<file path="src/rtl/countdown_timer_bcd_pkg.sv">
// rtl/countdown_timer_bcd_pkg.sv - shared state encoding and digit limits for the MM:SS countdown timer
package countdown_timer_bcd_pkg;

   typedef enum logic [1:0] {
      ST_IDLE    = 2'd0,
      ST_RUN     = 2'd1,
      ST_PAUSED  = 2'd2,
      ST_EXPIRED = 2'd3
   } state_t;

   localparam int BCD_MAX_ONES     = 9;
   localparam int SEC_TENS_MAX_DEF = 5;
   localparam int MIN_TENS_MAX_DEF = 9;

endpackage

</file>
<file path="src/rtl/countdown_timer_bcd_digit.sv">
// rtl/countdown_timer_bcd_digit.sv - one BCD down-counting digit with clamped load and borrow output
module bcd_down_digit #(
   parameter int MAX = 9
) (
   input  logic       Clk,
   input  logic       RST,
   input  logic       dec_en,
   input  logic       load,
   input  logic [3:0] load_d,
   output logic [3:0] q,
   output logic       borrow_out
);

   localparam logic [3:0] MAX_D = 4'(MAX);

   always_ff @(posedge Clk or negedge RST) begin
      if (!RST) begin
         q <= 4'd0;
      end else if (load) begin
         q <= (load_d > MAX_D) ? MAX_D : load_d;
      end else if (dec_en) begin
         q <= (q == 4'd0) ? MAX_D : q - 4'd1;
      end
   end

   assign borrow_out = dec_en && (q == 4'd0);

endmodule

</file>
<file path="src/rtl/countdown_timer_bcd.sv">
// rtl/countdown_timer_bcd.sv - MM:SS BCD countdown timer: borrow-chained digits plus run/pause/expire FSM
module countdown_timer_bcd
   import countdown_timer_bcd_pkg::*;
#(
   parameter int MIN_TENS_MAX = MIN_TENS_MAX_DEF,
   parameter int SEC_TENS_MAX = SEC_TENS_MAX_DEF
) (
   input  logic        Clk,
   input  logic        RST,
   input  logic        tick,
   input  logic        start,
   input  logic        pause,
   input  logic        load,
   input  logic [15:0] load_val,
   output logic [3:0]  min_t,
   output logic [3:0]  min_o,
   output logic [3:0]  sec_t,
   output logic [3:0]  sec_o,
   output logic        running,
   output logic        done,
   output logic        expired
);

   state_t state;
   logic   load_acc;
   logic   tick_dec;
   logic   borrow_so, borrow_st, borrow_mo, borrow_mt;
   logic   value_nz;
   logic   at_one;

   assign load_acc = load && (state != ST_RUN);
   assign tick_dec = (state == ST_RUN) && tick && !pause;
   assign value_nz = |{min_t, min_o, sec_t, sec_o};
   assign at_one   = ({min_t, min_o, sec_t} == 12'h000) && (sec_o == 4'd1);

   bcd_down_digit #(.MAX(BCD_MAX_ONES)) u_sec_o (
      .Clk(Clk), .RST(RST), .dec_en(tick_dec), .load(load_acc),
      .load_d(load_val[3:0]), .q(sec_o), .borrow_out(borrow_so)
   );

   bcd_down_digit #(.MAX(SEC_TENS_MAX)) u_sec_t (
      .Clk(Clk), .RST(RST), .dec_en(borrow_so), .load(load_acc),
      .load_d(load_val[7:4]), .q(sec_t), .borrow_out(borrow_st)
   );

   bcd_down_digit #(.MAX(BCD_MAX_ONES)) u_min_o (
      .Clk(Clk), .RST(RST), .dec_en(borrow_st), .load(load_acc),
      .load_d(load_val[11:8]), .q(min_o), .borrow_out(borrow_mo)
   );

   bcd_down_digit #(.MAX(MIN_TENS_MAX)) u_min_t (
      .Clk(Clk), .RST(RST), .dec_en(borrow_mo), .load(load_acc),
      .load_d(load_val[15:12]), .q(min_t), .borrow_out(borrow_mt)
   );

   // A borrow out of min_t means RUN was entered at 00:00, which the FSM prevents; treat it as expiry anyway.
   always_ff @(posedge Clk or negedge RST) begin
      if (!RST) begin
         state   <= ST_IDLE;
         running <= 1'b0;
         expired <= 1'b0;
         done    <= 1'b0;
      end else begin
         done <= 1'b0;
         if (load_acc) begin
            state   <= ST_IDLE;
            running <= 1'b0;
            expired <= 1'b0;
         end else begin
            case (state)
               ST_IDLE: begin
                  if (start && value_nz) begin
                     state   <= ST_RUN;
                     running <= 1'b1;
                  end
               end
               ST_RUN: begin
                  if (pause) begin
                     state   <= ST_PAUSED;
                     running <= 1'b0;
                  end else if (tick_dec && (at_one || borrow_mt)) begin
                     state   <= ST_EXPIRED;
                     running <= 1'b0;
                     expired <= 1'b1;
                     done    <= 1'b1;
                  end
               end
               ST_PAUSED: begin
                  if (start && !pause) begin
                     state   <= ST_RUN;
                     running <= 1'b1;
                  end
               end
               default: begin
                  state <= ST_EXPIRED;
               end
            endcase
         end
      end
   end

endmodule
</file>
<file path="config.mk">
export PLATFORM = ihp-sg13g2
export DESIGN_NAME = countdown_timer_bcd
export DESIGN_NICKNAME = d
export VERILOG_FILES = /design/src/rtl/countdown_timer_bcd_pkg.sv /design/src/rtl/countdown_timer_bcd_digit.sv /design/src/rtl/countdown_timer_bcd.sv
export SDC_FILE = /design/constraint.sdc
export NUM_CORES = 1
export LEC_CHECK = 0
export ABC_AREA = 1
export BUFFER_PORTS_ARGS = -buffer_cell sg13g2_buf_2
export CAP_MARGIN = 10
export CORE_MARGIN = 18
export CORE_UTILIZATION = 47
export CTS_CLUSTER_DIAMETER = 30
export CTS_CLUSTER_SIZE = 5
export DETAILED_ROUTE_END_ITERATION = 16
export PLACE_DENSITY = 0.78
export REMOVE_ABC_BUFFERS = 1
export SYNTH_ARGS = -nofsm -noshare
export SYNTH_HDL_FRONTEND = slang
export SYNTH_HIERARCHICAL = 1
export SYNTH_SLANG_ARGS = --single-unit
</file>
<file path="constraint.sdc">
create_clock -name Clk -period 2.4 [get_ports Clk]
set_clock_uncertainty 0.15 [all_clocks]
set_input_delay 0.12 -clock Clk [delete_from_list [all_inputs] [get_ports Clk]]
set_output_delay 0.12 -clock Clk [all_outputs]
set_load 0.01 [all_outputs]
</file>
## Word-level counts from Yosys, hierarchy flattened

Cells that the tools add are included.

- Magnitude comparators: 4
- Equality and inequality tests: 8
- Reduce and logical (&&, ||, !) cells: 30
- $add $sub $neg: 4
- Multiplexer cells: 36

Operator list:

| cell | count |
|---|---|
| 4-bit 2-to-1 mux | 16 |
| 4-bit zero test | 4 |
| 16-bit OR reduction | 1 |
| 4-bit by 1-bit subtractor with 4-bit output, second input constant | 4 |
| 1-bit 2-to-1 mux | 13 |
| 4-bit > comparator, second input constant | 3 |
| 12-bit zero test | 1 |
| 2-bit nonzero test | 6 |
| 1-bit logical AND | 11 |
| 2-bit 2-to-1 mux | 5 |
| 3-bit != test, second input constant | 2 |
| 2-bit case mux with 3 select lines | 1 |
| 3-bit AND reduction | 2 |
| 4-bit by 1-bit == test with 1-bit output, second input constant | 1 |
| 4-bit by 3-bit > comparator with 1-bit output, second input constant | 1 |
| 4-bit by 3-bit != test with 1-bit output, second input constant | 1 |
| 4-bit AND reduction | 1 |
| 4-bit nonzero test | 1 |
| 1-bit case mux with 3 select lines | 1 |
| 2-bit by 1-bit == test with 1-bit output, second input constant | 1 |
| 2-bit == test, second input constant | 1 |
| 2-bit zero test | 1 |
| 2-bit by 1-bit != test with 1-bit output, second input constant | 1 |
| 2-bit != test, second input constant | 1 |
| 2 further kinds | 2 |

- Bits in registers: 21
- Input port bits: 22
- Logic and storage cells: 90
- Output and inout bits: 19

## Depth between registers and ports, before layout

Gate-level depths: netlist of the first run.

- Depth in word-level cells: 13
- Depth in mapped cells: 19

## By module

The synthesis of the first run kept the hierarchy.

Modules (own cells, without submodules):

| module | area each (um2) | cells an instance | seq. area each (um2) | instances |
|---|---|---|---|---|
| bcd_down_digit (u_min_o ...) | 491.7 | 37 | 196.0 | 3 |
| countdown_timer_bcd | 667.7 | 52 | 244.9 | 1 |
| bcd_down_digit (u_sec_t) | 484.4 | 37 | 196.0 | 1 |

## Worst setup path before layout of the first run

No wires, ideal clock.

- Kind: register to register
- From: reg state[0]
- To: reg running
- Arrival time: 1.466 ns
- Setup time: 0.119 ns
- Stages on the path, launching flop included: 19
- Slack: 0.665 ns
- Buffers on the path: 0
- Cell sequence: dfrbpq_1 -> nand2_2 -> nor2_2 -> and2_2 -> inv_1 -> nor2_1 -> inv_1 -> nor3_1 -> inv_1 -> nor2_1 -> inv_1 -> nor2_1 -> inv_1 -> nand2_1 -> nand2_2 -> nand2_2 -> nand3_1 -> nand2_1 -> nand2_1

- Longest elaborated chain between the ends: 11
- Elaborated cells on any way between the ends: 20

Ends and longest elaborated chain:

| item | line | source |
|---|---|---|
| start: declaration | countdown_timer_bcd.sv:24 | `state_t state;` |
| start signal: assignment | countdown_timer_bcd.sv:59 | `state <= ST_IDLE;` |
| start signal: assignment | countdown_timer_bcd.sv:66 | `state <= ST_IDLE;` |
| start signal: assignment | countdown_timer_bcd.sv:73 | `state <= ST_RUN;` |
| 2-bit by 1-bit == test with 1-bit output | countdown_timer_bcd.sv:32 | `assign tick_dec = (state == ST_RUN) && tick && !pause;` |
| 1-bit logical AND (2 in series) | countdown_timer_bcd.sv:32 |  |
| via tick_dec | countdown_timer_bcd.sv:26 | `logic tick_dec;` |
| 1-bit logical AND | countdown_timer_bcd_digit.sv:26 | `assign borrow_out = dec_en && (q == 4'd0);` |
| via borrow_so | countdown_timer_bcd.sv:27 | `logic borrow_so, borrow_st, borrow_mo, borrow_mt;` |
| 1-bit logical AND | countdown_timer_bcd_digit.sv:26 |  |
| via borrow_st | countdown_timer_bcd.sv:27 |  |
| 1-bit logical AND | countdown_timer_bcd_digit.sv:26 |  |
| via borrow_mo | countdown_timer_bcd.sv:27 |  |
| 1-bit logical AND | countdown_timer_bcd_digit.sv:26 |  |
| via borrow_mt | countdown_timer_bcd.sv:27 |  |
| 1-bit logical OR | countdown_timer_bcd.sv:81 | `end else if (tick_dec && (at_one \|\| borrow_mt)) begin` |
| 1-bit logical AND | countdown_timer_bcd.sv:81 |  |
| 4-bit by 3-bit != test with 1-bit output (no line) | -- |  |
| 4-bit AND reduction (no line) | -- |  |
| end signal: assignment | countdown_timer_bcd.sv:80 | `running <= 1'b0;` |
| end signal: assignment | countdown_timer_bcd.sv:83 | `running <= 1'b0;` |
| end signal: assignment | countdown_timer_bcd.sv:91 | `running <= 1'b1;` |
| end: declaration | countdown_timer_bcd.sv:19 | `output logic running,` |

The timed path passes the listed nets, and every way through them passes these cells.
A chain may end at the register's enable or synchronous reset.

## Worst setup path in the final report of the first run

Ends and elaborated chain as after synthesis.

==> results of run 1 <==
worst register-to-register path, stage delays in order (launching register included):
cell             delay, ns
sg13g2_dfrbpq_1       0.23
sg13g2_nand2_2        0.09
sg13g2_nor2_2         0.07
sg13g2_and2_2         0.15
sg13g2_inv_1          0.04
sg13g2_nor2_1         0.12
sg13g2_inv_1          0.10
sg13g2_nor3_1         0.21
sg13g2_inv_1          0.07
sg13g2_nor2_1         0.14
sg13g2_inv_1          0.06
sg13g2_nor2_1         0.06
sg13g2_inv_1          0.04
sg13g2_nand2_1        0.04
sg13g2_nand2_2        0.07
sg13g2_nand2_2        0.05
sg13g2_nand4_1        0.10
sg13g2_nand2_1        0.06
cells by family after synthesis:
kind of cell	share of synthesized area
and+or+nand+nor	0.389
buffers and inverters	0.0767
xor gates and xnor gates	0.0387
DFF	0.392
AOI/OAI and AO/OA	0.104
metal layers:
| layer | track usage | vias to the layer above | share of wire |
|---|---|---|---|
| Metal2 | 0.157 | 601 | 0.56 |
| Metal1 | - | 763 | - |
| Metal5 | 0 | - | 0 |
| Metal3 | 0.0921 | 28 | 0.42 |
| Metal4 | 0 | 0 | 0.023 |
where the power goes:
part	internal [mW]	switching [mW]	total, mW
Clock	0.0805	0.0810	0.162
Sequential	0.672	0.123	0.795
Combinational	0.296	0.336	0.631
Total	1.05	0.540	1.59
registers in the layout, summed over array words and instances (netlist names):
register and flops:
done 1, expired 1, running 1, state 2, u_min_o/q 4, u_min_t/q 4, u_sec_o/q 4, u_sec_t/q 4
cell usage in the layout, fill, tap and decap left out:
master and count:
sg13g2_buf_2 40, sg13g2_inv_1 28, sg13g2_nor2_2 23, sg13g2_dfrbpq_1 21, sg13g2_nand2_1 19, sg13g2_nor2_1 18, sg13g2_nand3_1 18, sg13g2_a21oi_1 17
sg13g2_nand2_2 11, sg13g2_o21ai_1 9, sg13g2_xnor2_1 7, sg13g2_nor2b_1 6, sg13g2_inv_2 6, sg13g2_nor2b_2 5, sg13g2_nor3_1 5, sg13g2_buf_4 5
sg13g2_dlygate4sd3_1 5, sg13g2_buf_1 3, sg13g2_a21o_1 3, sg13g2_inv_4 2, sg13g2_nand2b_1 2, sg13g2_and2_2 1, sg13g2_nand4_1 1, sg13g2_nor3_2 1
how the worst max path moves through the flow:
stage               to
2_1_floorplan  running
3_3_place_gp   running
3_5_place_dp   running
4_1_cts        running
5_1_grt        running
6_report       running
per-stage QoR:
step	util	power, mW
global route	0.596	1.70
global placement	0.564	1.41
floorplan	-	1.21
finish	0.596	1.59
CTS	0.596	1.60
detailed placement	0.564	1.42
cell type report:
| type | count | share of cell area |
|---|---|---|
| Clock buffer | 5 | 0.0228 |
| Clock inverter | 3 | 0.00513 |
| Inverter | 33 | 0.0633 |
| Multi-Input combinational cell | 146 | 0.439 |
| Sequential cell | 21 | 0.323 |
| Timing Repair Buffer | 48 | 0.147 |
==> results.txt, run 1 <==
- Global-route wire length before repair: ~8300 um
- The die is 111 um tall.
- After layout, the minimum clock period comes to 1.97 ns.
* Number of cell instances on the worst register-to-register path: 17
- The core region is 5340 um2.
* Cell with the most instances on the worst path: sg13g2_inv_1
- In this run, post-CTS repair resized a total of 0 instances.
- Tracing the worst setup path back leads to its startpoint at state[0].
- Among all stages on the critical path, the largest delay is contributed by sg13g2_dfrbpq_1.
- Bufs on Longest Clock Path: 2
- Outcome: finished, final reports clean
- Overall track demand over capacity in global routing: 0.0602
- Fill cells in the final layout number 312.
* Terminus of the critical flop-to-flop path: running
- For this run, the top clock speed supported by timing is about 510 MHz.
- Post-Place Cells: 243
- Startpoint types: register
- Proportion of synthesized chip area in sequential cells: 0.392
* Total leakage power: 150 nW
- By count the netlist is led by 25 x sg13g2_inv_1, 23 x sg13g2_nor2_2, 21 x sg13g2_dfrbpq_1.
* Data required time at the worst endpoint: between 2 and 2.5 ns
- Kind of critical path: register to register
* Register bit count reported by yosys: 21
- In this run the core area contains 19 standard-cell rows.
- The routed design has 4990 um of wire.
- The placed instances occupy a cell area of approximately 3000 um2.
* Worst reg2reg setup slack: 0.43 ns
- Library cell used as clock root buffer: sg13g2_buf_4
- Initial detailed-routing violation count: ~80
- After detailed routing, the average wire length per cell comes to about 19 um.
- H-tree depth reported by CTS: 2
- In this run the cell area of the synthesized design comes to ~2600 um2.
* Share of cells above drive strength 1: 0.367
- Footprint of the multi-input gates: 1400 um2
- Clock latency reported for the late side of the worst-skew pair: 0.19 ns
* Vias in the first global route: 1404
- On the final layout, the worst hold slack is 0.0257 ns.
* Launch point of the worst reg-to-reg path: state[0]
* Critical path's top delay family: simple AND/OR/NAND/NOR gates
* Count of boundary I/O pins: 41
- By area the synthesized netlist is led by sg13g2_dfrbpq_1 39%, sg13g2_nor2_2 9.5%, sg13g2_nand3_1 6.2%, sg13g2_a21oi_1 5.9%, sg13g2_nand2_1 5.2%.
- Largest net degree at the start of global routing: 9
- Relative area change from synthesis to final layout: 21.1%
- Number of max-capacitance violations reported: 0
- Post-route cell area: 3180 um2
* TritonCTS buffer count: 5
- Primary flip-flop cell chosen by synthesis mapping: sg13g2_dfrbpq_1
* Setup_tns: 0 ns
- In the post-route analysis, the smallest setup slack over all paths is around 0.43 ns.
* Number of optimization iterations in the first detailed-route pass: 4
- Input/output buffers: 40
- Actual transition at the worst max-transition pin: around 0.25 ns
* DR WL Metal4: 115 um
* Post-detail-place hpwl: 3960 um
- Horizontal die dimension: 111 um
* Total number of vias: 1392
* Arrival time of the worst setup path: 1.90 ns
- Counting buffers and inverters, the worst setup path is 17 cells deep.
* GP Congestion: 0.486
- Residual DRC count: 0
- After the flow finishes, the layout carries non-filler instances totaling 256.
* Worst setup slack before clock tree synthesis: 0.456 ns
* Type of the most critical hold path: primary input to async pin
- The total overflow left after global routing is 0.
- The largest total area in the synthesized netlist belongs to sg13g2_dfrbpq_1.
* Number of max-fanout violations in the final report: 0
* Fin nets: 277
- Buffers added to address setup during post-CTS repair amount to 0.
* Clock net sink count: 21
- For this configuration, the core starts out at a cell density of 0.492.
- The worst setup path is captured at a register.
- Final period util: 0.822
- Final setup vio count: 0
- Number of antenna violations at the first check in global routing: 0
- Dividing total power by cell area gives a power density of 499 nW/um2.
- Maximum VDD drop: 2.86 mV
- Detailed-routing wirelength on Metal2: 2770 um
- Synthesis produced a netlist whose cell count is 200.
- Fin. Hold Viols: 0
- Of the post-synthesis cell area, the dominant cell type holds 0.392.
* CP cell instances: nand2_2 -> nor2_2 -> and2_2 -> inv_1 -> nor2_1 -> inv_1 -> nor3_1 -> inv_1 -> nor2_1 -> inv_1 -> nor2_1 -> inv_1 -> nand2_1 -> nand2_2 -> nand2_2 -> nand4_1 -> nand2_1
- Via count normalized by instance count: ~5.4
- Die area: 12300 um2
* TAP cells: 0
* Normalized max-slew margin: 0.900
- TritonCTS built the clock tree.
- Combined flip-flop and latch cell area: 1030 um2
- Number of diodes: 0
- Syn Area/Cell: ~13 um2
* Top-count cell post-synth: sg13g2_inv_1
* Detail Route Antenna Nets: 0
- Metal3 layer wire length in the routed design: ~2100 um
- Slowest cell delay on critical path: between 0.2 and 0.25 ns
- RSZ-0062 raised after global routing: false
- Of all nets on the critical path, the largest fanout is 5.
- The critical path contains buffers and inverters numbering 5 combined.
- Count of hold-fix buffers inserted at cts: 5
* Final slew viol count: 0
- During synthesis, Yosys emitted a total of 7 warnings.
* Unique cell type count in the Yosys netlist: 20
- Clock slew seen by the registers of the worst setup and hold paths: 0.04 ns
(Power assumes the default switching activity.)
==> run 2: changes to the inputs <==
ABC_AREA = 0   (was 1)
PLACE_DENSITY = 0.82   (was 0.78)
clock period = 1.75 ns   (was 2.4 ns; I/O delays follow)
==> run 2 against run 1 <==
Utilization up 16 points. Synthesized cell count down 25%. Setup slack worse by 0.62 ns. Via count up 14%. Power up 22%. Critical path depth unchanged. The run now ends with negative setup slack unresolved. Fmax up 1.6%. Sequential share of layout area down 3.6 points. Largest cell class unchanged. Largest power group unchanged. Combinational power up 14%. Final cell count up 4.7%. Count of clock-buffer cells in the layout unchanged.
==> results.txt, run 2 <==
- Std cell rows: 18
* Global-route wire length before repair: between 9000 and 10000 um
* Detail Route Antenna Nets: 0
- Setup total negative slack on the finished layout was measured at -0.648 ns.
* Top-count cell post-synth: sg13g2_dfrbpq_1
* Input/output buffers: 40
- After detailed routing, the Metal3 layer carries 2550 um of wire.
- In the layout the commonest cells are 46 x sg13g2_buf_2, 39 x sg13g2_buf_1, 24 x sg13g2_dlygate4sd3_1.
- The share of total power dissipated in combinational logic is 0.374.
- The worst setup path is launched from a register.
- DR WL Metal4: approximately 370 um
* Worst setup slack before clock tree synthesis: -0.412 ns
- Combined flip-flop and latch cell area: 1030 um2
* Sw Ratio: 0.309
* Final slew viol count: 0
* Most Used Layer, Global Route: Metal2
- Reg power frac: 0.508
* CP cell instances: nand2b_2 -> nor2_2 -> nand2_2 -> inv_2 -> nand2b_2 -> nor3_2 -> nand2b_2 -> nor4_2 -> nand2b_2 -> nor3_2 -> nand2b_2 -> nor3_2 -> and2_1 -> nor3_2 -> o21ai_1 -> a22oi_1 -> o21ai_1
- After synthesis the cells add up to 2310 um2.
- Detailed-routing wirelength on Metal2: 3220 um
* Smallest hold slack: ~0.016 ns
* Number of non-filler instances in the completed layout: 268
- At the end of the flow the core is filled with cells to 0.757.
* Initial core utilization: 0.487
- The most used flip-flop cell after synthesis is sg13g2_dfrbpq_1.
* Total leakage power: 103 nW
- Clock slew seen by the registers of the worst setup and hold paths: 0.05 ns
- In the finished design, the share of the clock period the worst path needs comes to 1.11.
* Wirelength, routed: 6140 um
- Post-Place Cells: 218
- Number of antenna violations at the first check in global routing: 0
- Post-route cell area: between 3000 and 4000 um2
- Setup violations remaining at the end of the flow were counted as 7.
- Crit path setup slack, layout: -0.190 ns
* Syn Area/Cell: 15.4 um2
- Number of optimization iterations in the first detailed-route pass: 4
- Largest net degree at the start of global routing: 9
- Number of max-fanout violations in the final report: 0
- Global routing finished with a remaining overflow of 0.
- The area growth from synthesis to layout is 55.3%.
- After the last flow step, the layout net total stands at 289.
- Summing over every cut layer, the via total after detailed routing is 1589.
- The analysis attributes to net switching a power of 596 uW.
- For this design, the slowest cell found on the critical path is sg13g2_dfrbpq_2.
- At the pin with the least slew margin, the transition time is 0.244 ns.
- STA puts the critical path data arrival time at ~1.9 ns.
* Detailed-route wire length per cell: 22.9 um
* Number of fillers in the final layout: between 150 and 200
- The repair_antennas step left the layout with diodes totalling 0.
- The smallest clock period supported by the final layout is computed as 1.94 ns.
- Residual DRC count: 0
- The clock passes through at most 2 buffers.
- The worst setup path is captured at a register.
* Slowest cell delay on critical path: 0.19 ns
* Cell internal pwr: roughly 1.3 mW
- Instance area at placement: 2880 um2
- GP Congestion: 0.539
* CTS tree: done
- Vias in the first global route: 1584
- Share of cells above drive strength 1: 0.272
- The die is roughly 110 um wide.
- Power density over cell area: 539 nW/um2
- Height of the die: 106 um
- The final reports fail on negative setup slack.
* Clock net sink count: 21
* Data required time at the worst endpoint: 1.67 ns
* Cell with the most instances on the worst path: sg13g2_nand2b_2
- Initial detailed-routing violation count: 90
* Metal2 layer usage reported by global route: 0.219
- Yosys printed 7 warnings.
- Number of max-capacitance violations reported: 0
- Counting the buffers created by CTS gives 5.
* Relative contribution of the clock network to total power: 0.119
* Maximum VDD drop: 3.59 mV
* Die area: 11300 um2
- Max Fanout on Critical Path: 3
- The flow inserted 0 tap cells.
* Type of the most critical hold path: primary input to register
- Total Power: 1.93 mW
* Clock latency reported for the late side of the worst-skew pair: about 0.2 ns
- Using the TritonRoute via totals, the vias-per-cell ratio works out to 5.93.
* Metal3 track demand over resource: 0.115
* Most frequent standard cell in the layout excluding fill and tap cells: sg13g2_buf_2
* H-tree depth reported by CTS: 2
- The final hold violation count came to 0.
* Normalized max-slew margin: 0.903
- Synthesis inferred 21 register bits.
- For this run, global-route usage on Metal4 was measured as 0.00396.
- Most used standard cells in the synthesized netlist: 21 x sg13g2_dfrbpq_1, 13 x sg13g2_o21ai_1, 12 x sg13g2_nor2_1
* Number of instances in the synthesized netlist: 150
* Overall track demand over capacity in global routing: 0.0811
* Synth top area cells: sg13g2_dfrbpq_1 45%, sg13g2_a22oi_1 5.2%, sg13g2_o21ai_1 5.1%, sg13g2_nor2b_1 4.3%, sg13g2_nand2b_1 3.9%
* Proportion of synthesized chip area in sequential cells: 0.446
* RSZ-0062 raised after global routing: true
- Kind of critical path: register to register
- Pin placement for this block handled 41 I/O pins.
- Outcome: complete, but fails checks
* Unique cell type count in the Yosys netlist: 24
- The multi-input combinational cells in the finished layout cover a total of 1310 um2.
- Fraction of synthesized cell area taken by the top area cell type: 0.446
- The core region is 4740 um2.
* Library cell used as clock root buffer: sg13g2_buf_4
- Post-detail-place hpwl: between 4000 and 5000 um
- Achievable clock frequency: 515 MHz
- sg13g2_dfrbpq_1 takes more of the synthesized area than any other cell.
run 2: changes by cell type after synthesis, sizes merged, moves of 9 or more:
cell / previous run / this run
nor2: 41 / 12
inv: 33 / 7
nand2: 30 / 9
nand2b: 2 / 14
nand3: 18 / 6
a22oi: 0 / 11
a21oi: 17 / 8
run 2: layout make-up:
class	count	area share
Sequential cell	21	0.288
Inverter	7	0.0111
Timing Repair Buffer	110	0.311
Clock inverter	3	0.00456
Clock buffer	5	0.0203
Multi-Input combinational cell	122	0.365
run 2: worst max-delay path, delay by kind of cell, from the launching register on:
| kind | cells | cell delay (ns) |
|---|---|---|
| AND/OR/NAND/NOR | 13 | 1.12 |
| buffers and inverters | 1 | 0.04 |
| flip-flops | 1 | 0.19 |
| AO/OA/AOI/OAI | 3 | 0.30 |
run 2: power by group through the flow:
stage               Clock, mW  Combinational (mW)  Sequential (mW)
global route            0.253               0.788            0.997
floorplan                   0               0.288             1.02
global placement            0               0.605            0.965
finish                  0.229               0.722            0.981
detailed placement          0               0.630            0.976
CTS                     0.228               0.692            0.973
run 2: kinds of logic after synthesis:
group,count (synthesis),synth area share
AO/OA/AOI/OAI,33,0.140
XOR/XNOR,3,0.0189
buffers and inverters,7,0.0165
flip-flops,21,0.446
AND/OR/NAND/NOR,86,0.379
run 2: routing by layer:
layer | share of wire | vias to the layer above
Metal5 | 0 | -
Metal4 | 0.061 | 0
Metal3 | 0.42 | 73
Metal2 | 0.52 | 723
Metal1 | - | 793
run 2: timing repair:
item	in CTS	in global routing
setup endpoints to repair	8	13
resized for setup	7	13
setup buffers	26	9
endpoints found under the hold margin	22	0
pin swaps	10	7
hold buffers	24	0
run 2: final timing paths:
check / start / to / slack [ns] / depth (start not counted)
min in group asynchronous: RST / u_min_o/q[1] / 0.35 / 2
worst max register to register: state[1] / state[1] / -0.19 / 17
worst min-delay path: load_val[6] / u_sec_t/q[2] / 0.02 / 3
worst min register to register: u_sec_t/q[3] / u_sec_t/q[3] / 0.20 / 2
max in group asynchronous: RST / u_sec_o/q[1] / 0.79 / 3
worst max-delay path: state[1] / state[1] / -0.19 / 17
==> run 3: changes to the inputs <==
SKIP_LAST_GASP = 1   (was unset)
==> run 3 against run 2 <==
The flow still finishes with violations (negative setup slack). Hold slack got worse by 0.0025 ns. Clock power about the same. Count of clock-buffer cells in the layout unchanged. First-iteration DRC count increased by 10%. Sequential power about the same. Non-clock buffer count decreased by 3. Register-to-register slack got worse by 0.04 ns. Sequential share of layout area increased by 0.26 points. Critical path depth unchanged. Critical endpoint unchanged.
==> results.txt, run 3 (same netlist as run 2, synthesis figures left out) <==
- Registers take 1030 um2.
- For this run, design rule violations remaining after detail routing come to 0.
* Arrival time of the worst setup path: 1.89 ns
- Measured along the x axis, the die boundary spans 106 um.
- The startpoint identified for the worst hold timing path is load_val[6].
- Final slew viol count: 0
* Setup crit start: state[1]
* Crit path setup slack, layout: -0.227 ns
* Fin nets: 286
- CP cell instances: nand2b_2 -> nor2_2 -> nand2_2 -> inv_2 -> nand2b_2 -> nor3_2 -> nand2b_2 -> nor4_2 -> nand2b_2 -> nor3_2 -> nand2b_2 -> nor3_2 -> and2_1 -> nor3_2 -> o21ai_1 -> a22oi_1 -> o21ai_1
- Number of optimization iterations in the first detailed-route pass: 4
* CTS tree: done
- Detail Route Antenna Nets: 0
- The number of global-route vias before repair came to 1564.
* TritonCTS buffer count: 5
* Total Power: 1.93 mW
- Startpoint types: register
- Combinational share of power: 0.373
- Maximum VDD drop: around 3.9 mV
- Input/output buffers: 40
- Normalized max-slew margin: 0.907
* TAP cells: 0
* Count of boundary I/O pins: 41
- For this run, the total global-route usage over all layers was measured as 0.0788.
* Die area: 11300 um2
* Detailed-route wire length per cell: approximately 23 um
- Relative contribution of the clock network to total power: 0.119
* Post-detail-place hpwl: 4220 um
- Footprint of the multi-input gates: about 1300 um2
* Final period util: 1.13
- CTS built an H-tree with a depth of 2.
- Setup repair after global routing could not meet its margin everywhere.
* Wirelength, routed: 6100 um
- The tree is rooted in a sg13g2_buf_4.
- Number of antenna violations at the first check in global routing: 0
- For this configuration, the core starts out at a cell density of 0.487.
* Via count normalized by instance count: about 5.9
- Type of the most critical hold path: primary input to register
- Kind of critical path: register to register
- In this run the power spent charging and discharging nets is 594 uW.
* Power density over cell area: 543 nW/um2
- The smallest clock period supported by the final layout is computed as 1.98 ns.
- Number of non-filler instances in the completed layout: 265
- Cell internal pwr: 1.34 mW
- Achievable clock frequency: 506 MHz
- For the pin with the worst max-slew slack, the measured transition is 0.233 ns.
- Compared with the post-synthesis result, the final layout area differs by 53.9%.
* Slowest cell delay on critical path: 0.19 ns
- After detailed placement, the design holds a cell count of between 200 and 250.
* Number of fillers in the final layout: 199
- The congestion estimate from routability-driven global placement came to ~0.54.
- Instance area at placement: about 2900 um2
- In the final layout, the share of cells above drive strength 1 is 0.275.
- Global-route wire length before repair: between 9000 and 10000 um
- Fin. Hold Viols: 0
* Final setup vio count: 7
* Violations in the final reports: negative setup slack
- Congestion Overflow GR: 0
- Counting along the longest clock path gives a buffer depth of 2.
- Largest net degree at the start of global routing: 9
- The max-fanout violation count is 0.
- The library cells used most frequently in the layout, excluding fill and tap cells, are 46 x sg13g2_buf_2, 37 x sg13g2_buf_1, 24 x sg13g2_dlygate4sd3_1.
- Max Fanout on Critical Path: 3
- CORE AREA: 4740 um2
* Std cell rows: 18
- Number of diodes: 0
- After routing the design area is 3550 um2.
* Launch point of the worst reg-to-reg path: state[1]
- Clock latency reported for the late side of the worst-skew pair: around 0.20 ns
- Total leakage power: 104 nW
- Slowest-stage cell, CP: sg13g2_dfrbpq_2
- Clock net sink count: 21
- Across the run, the number of max-cap violations was 0.
- Initial detailed-routing violation count: between 90 and 100
* Data required time at the worst endpoint: 1.67 ns
* Endpoint type of the worst setup path: register
* Height of the die: around 110 um
* Cell with the most instances on the worst path: sg13g2_nand2b_2
- Of the total power, the share spent switching nets is 0.308.
* Total number of vias: 1573
- Reg power frac: 0.508
* Most frequent standard cell in the layout excluding fill and tap cells: sg13g2_buf_2
- Clock slew seen by the registers of the worst setup and hold paths: 0.05 ns
- The flow ran to the end, but the final reports show violations.
==> run 3: timing repair <==
item	in CTS	in global routing
hold buffers	24	0
pin swaps	10	10
gates resized for setup	5	14
setup endpoints to repair	8	14
setup buffers	26	11
endpoints found under the hold margin	22	0
==> run 3: worst paths after layout <==
kind                           endpoint  slack, ns  depth (start not counted)
max                            state[1]      -0.23                         17
min                        u_sec_t/q[2]       0.01                          3
max reg2reg                    state[1]      -0.23                         17
min reg2reg                u_sec_t/q[3]       0.21                          2
max in group asynchronous       running       0.80                          3
min in group asynchronous  u_min_o/q[2]       0.35                          2
==> run 3: metal layers <==
metal	global-route usage	routed length, um	vias up
Metal1	-	-	790
Metal2	0.214	3230	723
Metal3	0.113	2580	60
Metal4	0.00176	289	0
Metal5	0	0	-
==> run 3: per-stage QoR <==
step / setup WS [ns] / hold slack [ns] / utilization / TNS, ns
global placement: -0.253 / 0.115 / 0.608 / -0.915
floorplan: -0.571 / 0.0194 / - / -2.89
finish: -0.227 / 0.0139 / 0.750 / -0.914
CTS: -0.167 / 0.00881 / 0.744 / -0.637
detailed placement: -0.412 / 0.132 / 0.608 / -1.87
global route: -0.331 / 0.0145 / 0.750 / -1.55
==> run 3: area by class of cell <==
type,instances,area share
Sequential cell,21,0.290
Clock inverter,3,0.00460
Inverter,7,0.0112
Timing Repair Buffer,107,0.304
Multi-Input combinational cell,122,0.370
Clock buffer,5,0.0204
==> run 3: worst max-delay path, delay by kind of cell, from the launching register on <==
kind                   cells  cell delay (ns)
AO/OA/AOI/OAI              3             0.30
AND/OR/NAND/NOR           13             1.17
flip-flops                 1             0.19
buffers and inverters      1             0.04
==> run 3: power groups by stage <==
stage / Combinational [mW] / Sequential, mW / Clock, mW
6_report: 0.720 / 0.979 / 0.230
5_1_grt: 0.787 / 0.995 / 0.253
4_1_cts: 0.690 / 0.973 / 0.228
3_5_place_dp: 0.630 / 0.976 / 0
3_3_place_gp: 0.605 / 0.965 / 0
2_1_floorplan: 0.288 / 1.02 / 0
